### config.mk
export PLATFORM = asap7
export DESIGN_NAME = pe_prec_acc
export DESIGN_NICKNAME = d
export VERILOG_FILES = /design/src/rtl/pe_prec_acc.sv
export SDC_FILE = /design/constraint.sdc
export NUM_CORES = 2
export LEC_CHECK = 0
export ABC_AREA = 1
export CORE_MARGIN = 0.5
export CORE_UTILIZATION = 60
export CORNER = WC
export CTS_CLUSTER_SIZE = 10
export DETAILED_ROUTE_END_ITERATION = 8
export DONT_BUFFER_PORTS = 1
export GPL_TIMING_DRIVEN = 0
export PLACE_DENSITY_LB_ADDON = 0.2
export REMOVE_ABC_BUFFERS = 1
export SYNTH_ARGS = -nofsm -noshare
export SYNTH_HDL_FRONTEND = slang
export SYNTH_SLANG_ARGS = --single-unit
### constraint.sdc
# times in ps, capacitances in fF
create_clock -name clk -period 1880 [get_ports clk]
set_input_delay 282 -clock clk [delete_from_list [all_inputs] [get_ports clk]]
set_output_delay 282 -clock clk [all_outputs]
set_load 1 [all_outputs]
### src/rtl/pe_prec_acc.sv
// Two-stage precision-switchable multiply-accumulate PE: one signed ACTxWGT product, or NUM_LANES
// packed unsigned-byte x signed-byte products. Fixed 2-cycle latency, no backpressure.
module pe_prec_acc #(
  parameter int ACT_WIDTH    = 16,
  parameter int WGT_WIDTH    = 16,
  parameter int PE_OUT_WIDTH = 48,
  parameter int SATURATE     = 1
) (
  input  logic                          clk,
  input  logic                          reset_n,
  input  logic                          in_valid,
  input  logic [ACT_WIDTH-1:0]          a,
  input  logic [WGT_WIDTH-1:0]          b,
  input  logic [PE_OUT_WIDTH-1:0]       c,
  input  logic                          choose_8bit,
  input  logic                          acc_sel,
  input  logic                          acc_clear,
  output logic [PE_OUT_WIDTH-1:0]       out,
  output logic                          out_valid,
  output logic [ACT_WIDTH/8-1:0]        sat_flag
);
  localparam int NUM_LANES = ACT_WIDTH / 8;
  localparam int LANE_W    = PE_OUT_WIDTH / NUM_LANES;
  localparam int PROD_W    = ACT_WIDTH + WGT_WIDTH;
  localparam int FULL_W    = ((PROD_W > PE_OUT_WIDTH) ? PROD_W : PE_OUT_WIDTH) + 1;

  localparam logic [PE_OUT_WIDTH-1:0] FULL_MAX = {1'b0, {(PE_OUT_WIDTH-1){1'b1}}};
  localparam logic [PE_OUT_WIDTH-1:0] FULL_MIN = {1'b1, {(PE_OUT_WIDTH-1){1'b0}}};
  localparam logic [LANE_W-1:0]       LANE_MAX = {1'b0, {(LANE_W-1){1'b1}}};
  localparam logic [LANE_W-1:0]       LANE_MIN = {1'b1, {(LANE_W-1){1'b0}}};

  // Stage 1 products: both modes are formed every beat; the registered mode picks one.
  logic signed [PROD_W-1:0]       a_ext, b_ext, prod_full;
  logic [NUM_LANES-1:0][16:0]     lane_prod;

  always_comb begin
    a_ext     = {{WGT_WIDTH{a[ACT_WIDTH-1]}}, a};
    b_ext     = {{ACT_WIDTH{b[WGT_WIDTH-1]}}, b};
    prod_full = a_ext * b_ext;
    lane_prod = '0;
    for (int i = 0; i < NUM_LANES; i++) begin
      lane_prod[i] = $signed({9'b0, a[8*i +: 8]}) * $signed({{9{b[7]}}, b[7:0]});
    end
  end

  logic                           s1_vld, s1_mode, s1_sel, s1_clr;
  logic [PROD_W-1:0]              s1_prod;
  logic [NUM_LANES-1:0][16:0]     s1_lane_prod;
  logic [PE_OUT_WIDTH-1:0]        s1_c;

  always_ff @(posedge clk or negedge reset_n) begin
    if (!reset_n) begin
      s1_vld       <= 1'b0;
      s1_mode      <= 1'b0;
      s1_sel       <= 1'b0;
      s1_clr       <= 1'b0;
      s1_prod      <= '0;
      s1_lane_prod <= '0;
      s1_c         <= '0;
    end else begin
      s1_vld <= in_valid;
      if (in_valid) begin
        s1_mode      <= choose_8bit;
        s1_sel       <= acc_sel;
        s1_clr       <= acc_clear;
        s1_prod      <= prod_full;
        s1_lane_prod <= lane_prod;
        s1_c         <= c;
      end
    end
  end

  // Stage 2: addend comes straight from the out register, so back-to-back accumulates need no bubble.
  logic [PE_OUT_WIDTH-1:0]        addend, full_res, lane_res;
  logic [FULL_W-1:0]              full_sum;
  logic                           full_ovf;
  logic [NUM_LANES-1:0][LANE_W:0] lane_sum;
  logic [NUM_LANES-1:0]           lane_ovf;

  always_comb begin
    addend   = s1_clr ? '0 : (s1_sel ? out : s1_c);
    full_sum = {{(FULL_W-PROD_W){s1_prod[PROD_W-1]}}, s1_prod}
             + {{(FULL_W-PE_OUT_WIDTH){addend[PE_OUT_WIDTH-1]}}, addend};
    full_ovf = !((&full_sum[FULL_W-1:PE_OUT_WIDTH-1]) || !(|full_sum[FULL_W-1:PE_OUT_WIDTH-1]));
    if (full_ovf && (SATURATE != 0))
      full_res = full_sum[FULL_W-1] ? FULL_MIN : FULL_MAX;
    else
      full_res = full_sum[PE_OUT_WIDTH-1:0];

    lane_sum = '0;
    lane_ovf = '0;
    lane_res = '0;
    for (int i = 0; i < NUM_LANES; i++) begin
      lane_sum[i] = {{(LANE_W-16){s1_lane_prod[i][16]}}, s1_lane_prod[i]}
                  + {addend[i*LANE_W+LANE_W-1], addend[i*LANE_W +: LANE_W]};
      lane_ovf[i] = lane_sum[i][LANE_W] ^ lane_sum[i][LANE_W-1];
      if (lane_ovf[i] && (SATURATE != 0))
        lane_res[i*LANE_W +: LANE_W] = lane_sum[i][LANE_W] ? LANE_MIN : LANE_MAX;
      else
        lane_res[i*LANE_W +: LANE_W] = lane_sum[i][LANE_W-1:0];
    end
  end

  always_ff @(posedge clk or negedge reset_n) begin
    if (!reset_n) begin
      out       <= '0;
      out_valid <= 1'b0;
      sat_flag  <= '0;
    end else begin
      out_valid <= s1_vld;
      if (s1_vld) begin
        out      <= s1_mode ? lane_res : full_res;
        sat_flag <= (s1_clr ? '0 : sat_flag)
                  | (s1_mode ? lane_ovf : {{(NUM_LANES-1){1'b0}}, full_ovf});
      end
    end
  end
endmodule

==> impl_results.md <==
* Outcome: completed
* Chip height at 27.0 um
* Layout Utilization at 62.8%
* Quantity of I/O buffers inserted on ports at 0
* Cell with the most instances after synthesis: INVx1
* # diodes at 0
* Critical-path maximum fanout at 26
* Hold WC Path Type: flop to flop
* Area leader, netlist: DFFASRHQNx1
* Crit path max-delay family: buffers and inverters
* Final hold violation count at 0
* Rows at 96
* CTS Sinks at between 150 and 200
* Core Region at 672 sq um
* Via Count at 27,149
* Final slew viol count at 0
* Routed wl M4 at 745 um
* Number of global-route vias before repair at roughly 25,000
* Share of cells above drive strength 1 at 26.9%
* FF-to-FF Start: s1_sel$_DFFE_PN0P_
* Max transition margin at ~6.4%
* GRT Util Overall at 13.0%
* Number of DRC markers in iteration 0 at 584
* Detailed Route WL at around 7.6 mm
* Post-route ant nets at 0
* CP Data Required Time at 1964 ps
* RSZ-0062 raised after global routing: no
* Critical-path top delay cell: DFFASRHQNx1
* Worst Clk Skew at roughly 12 ps
* Total die area at 729 sq um
* M2 wire length at 2.94 mm
* Hold_buf cts at 0
* Worst-path clk slew at between 20 and 25 ps
* Flops & latches, synth at around 160
* Ports at 137
* M3 WL at 3.81 mm
* Mapped cell area at between 400 and 500 sq um
* Post-CTS Resized at 0
* Main area contributors after synthesis: DFFASRHQNx1 15%, FAx1 14%, XOR2x2 12%
* Avg Inst Size Synth at 0.113 sq um
* Placement Setup Slack at 285 ps
* Post-synth top cells: 735 x INVx1, 443 x AND2x2, 306 x AO21x1
* Layout area overhead at 4.15%
* Synth Instances at 3,596
* Nets at 4,027
* Post-synth top area share at 15.1%
* CTS tree: built
* Worst path arrival time at approximately 1700 ps
* Gpl congestion at 0.586
* Clock Path Buffers at 2
* Sequential area share after synthesis at 15.1%
* DR WL/cell at 1.95 um
* Synth unique cells at 38
* Horiz. Die Dim at between 20 and 30 um
* Crit start category: flop
* Worst setup EP type: flop
* Largest net degree at the start of global routing at 178
* TritonRoute pass-1 iters at 4
* Hpwl dp at about 6.5 mm
* Ys async rst share at 100%
* Crit path from: s1_sel$_DFFE_PN0P_
* Least-Margin Pin Slew at 300 ps
* CP max stage delay at 140 ps
* Worst-skew pair later-pin latency at 119 ps
* Critical path buffer and inverter count at 10
* Htree depth at 4
* Final worst-path cycle share at between 80% and 90%
* Root Buffer: BUFx8
* Crit Path Class: flop to flop
* Final WS setup at 263 ps
* Synth warn at 1
* DRC Markers at 0
* Final setup violation count at 0
* Top FF cell, synth: DFFASRHQNx1
* CTS Buf Count at 17
* Placed Area at 413 sq um
* Tmin final at 1617 ps
* First-pass GRT wire length at 12.6 mm
* Effective utilization at floorplan at 60.3%
* Max_cap viols at 0
* Number of vias per cell at 6.94
* Fin cells at 3,911
* Cell count after placement at 3,875
* Worst Min Path Start: s1_lane_prod[27]$_DFFE_PN0P_
* GRT overflow at 0
* Fmax at 0.619 GHz
* Post-CTS setup buffer count at 0
* Fin area at 422 sq um
-- layout by cell type (no fill, tap or decap), types with 3 or more instances in the layout --
| cell type | instances |
|---|---|
| AND2x2 | 443 |
| INVx2 | 3 |
| OAI22x1 | 3 |
| DFFASRHQNx1 | 162 |
| NAND2x1 | 246 |
| AOI22x1 | 4 |
| BUFx12f | 3 |
| XOR2x2 | 298 |
| OA211x2 | 6 |
| AO32x1 | 29 |
| OA21x2 | 40 |
| TIEHIx1 | 162 |
| CKINVDCx6p67 | 5 |
| INVx1 | 733 |
| XNOR2x2 | 79 |
| MAJx2 | 20 |
| OR3x1 | 26 |
| AND4x1 | 11 |
| AND3x1 | 32 |
| AOI21x1 | 209 |
| AO21x1 | 306 |
| FAx1 | 284 |
| NAND3x1 | 13 |
| NOR3x1 | 6 |
| AO22x1 | 5 |
| OR2x2 | 13 |
| OAI21x1 | 163 |
| NOR2x1 | 277 |
| BUFx6f | 40 |
| INVx6 | 4 |
| AO221x1 | 10 |
| BUFx16f | 17 |
-- flip-flops by register name, indices dropped and copies added, names as in the netlist --
signal / flops
s1_mode: 1
s1_vld: 1
s1_lane_prod: 27
s1_sel: 1
s1_prod: 32
s1_clr: 1
sat_flag: 2
out: 48
s1_c: 48
out_valid: 1
-- worst register-to-register path, delay by kind of cell, from the launching register on --
family          cells  stage delay, ps
buf+inv            10             484
simple gates        7             337
compound gates     11             400
fa+ha+maj           4             224
flops               1             140
-- layer usage --
metal  vias up  GRT usage, %  part of all wire (%)
M5           2          1.91                   1.7
M4         119          1.98                   9.8
M2       15396          33.3                    39
M1       10296             -                     -
M3        1336          26.4                    50
M7           -             0                     0
M6           0             0                     0
-- layout make-up --
type	instances	area, sq um
clock buffers	18	5.38
clock inverters	14	3.15
fillers	3876	250
inverters	737	32.3
multi-input cells	2531	299
flip-flops and latches	162	61.4
well taps	241	7.03
tie cells	162	7.09
repair buffers	46	7.10
-- per-stage QoR --
step / hold WS, ps / setup TNS (ps)
3_3_place_gp: 82.5 / -10181
3_5_place_dp: 83.7 / 0
5_1_grt: 84.5 / 0
2_1_floorplan: 78.8 / 0
6_report: 83.5 / 0
4_1_cts: 83.5 / 0
-- cells by family (layout without fill, tap and decap cells) --
| logic type | after synthesis | in the layout | synth area share (%) |
|---|---|---|---|
| AO/OA/AOI/OAI | 780 | 780 | 20.3 |
| XOR/XNOR | 377 | 377 | 14.9 |
| adder cells (fa/ha/maj) | 304 | 304 | 14.9 |
| buffers and inverters | 902 | 815 | 11.2 |
| flip-flops | 162 | 162 | 15.1 |
| other | 1 | 162 | 0.0108 |
| AND/OR/NAND/NOR | 1070 | 1070 | 23.5 |
-- path summary, 6_finish.rpt --
check / endpoint / slack, ps / cells past startpoint
setup reg to reg: out[35]$_DFFE_PN0P_ / 263 / 32
setup / recovery: out[35]$_DFFE_PN0P_ / 263 / 32
hold / removal: s1_lane_prod[27]$_DFFE_PN0P_ / 83 / 1
hold reg to reg: s1_lane_prod[27]$_DFFE_PN0P_ / 83 / 1
max in group asynchronous: s1_lane_prod[7]$_DFFE_PN0P_ / 1640 / 0
min in group asynchronous: s1_c[39]$_DFFE_PN0P_ / 134 / 0
Power is not shown: default switching activity piles up to over one toggle a cycle in this logic, so the estimate is an artifact.
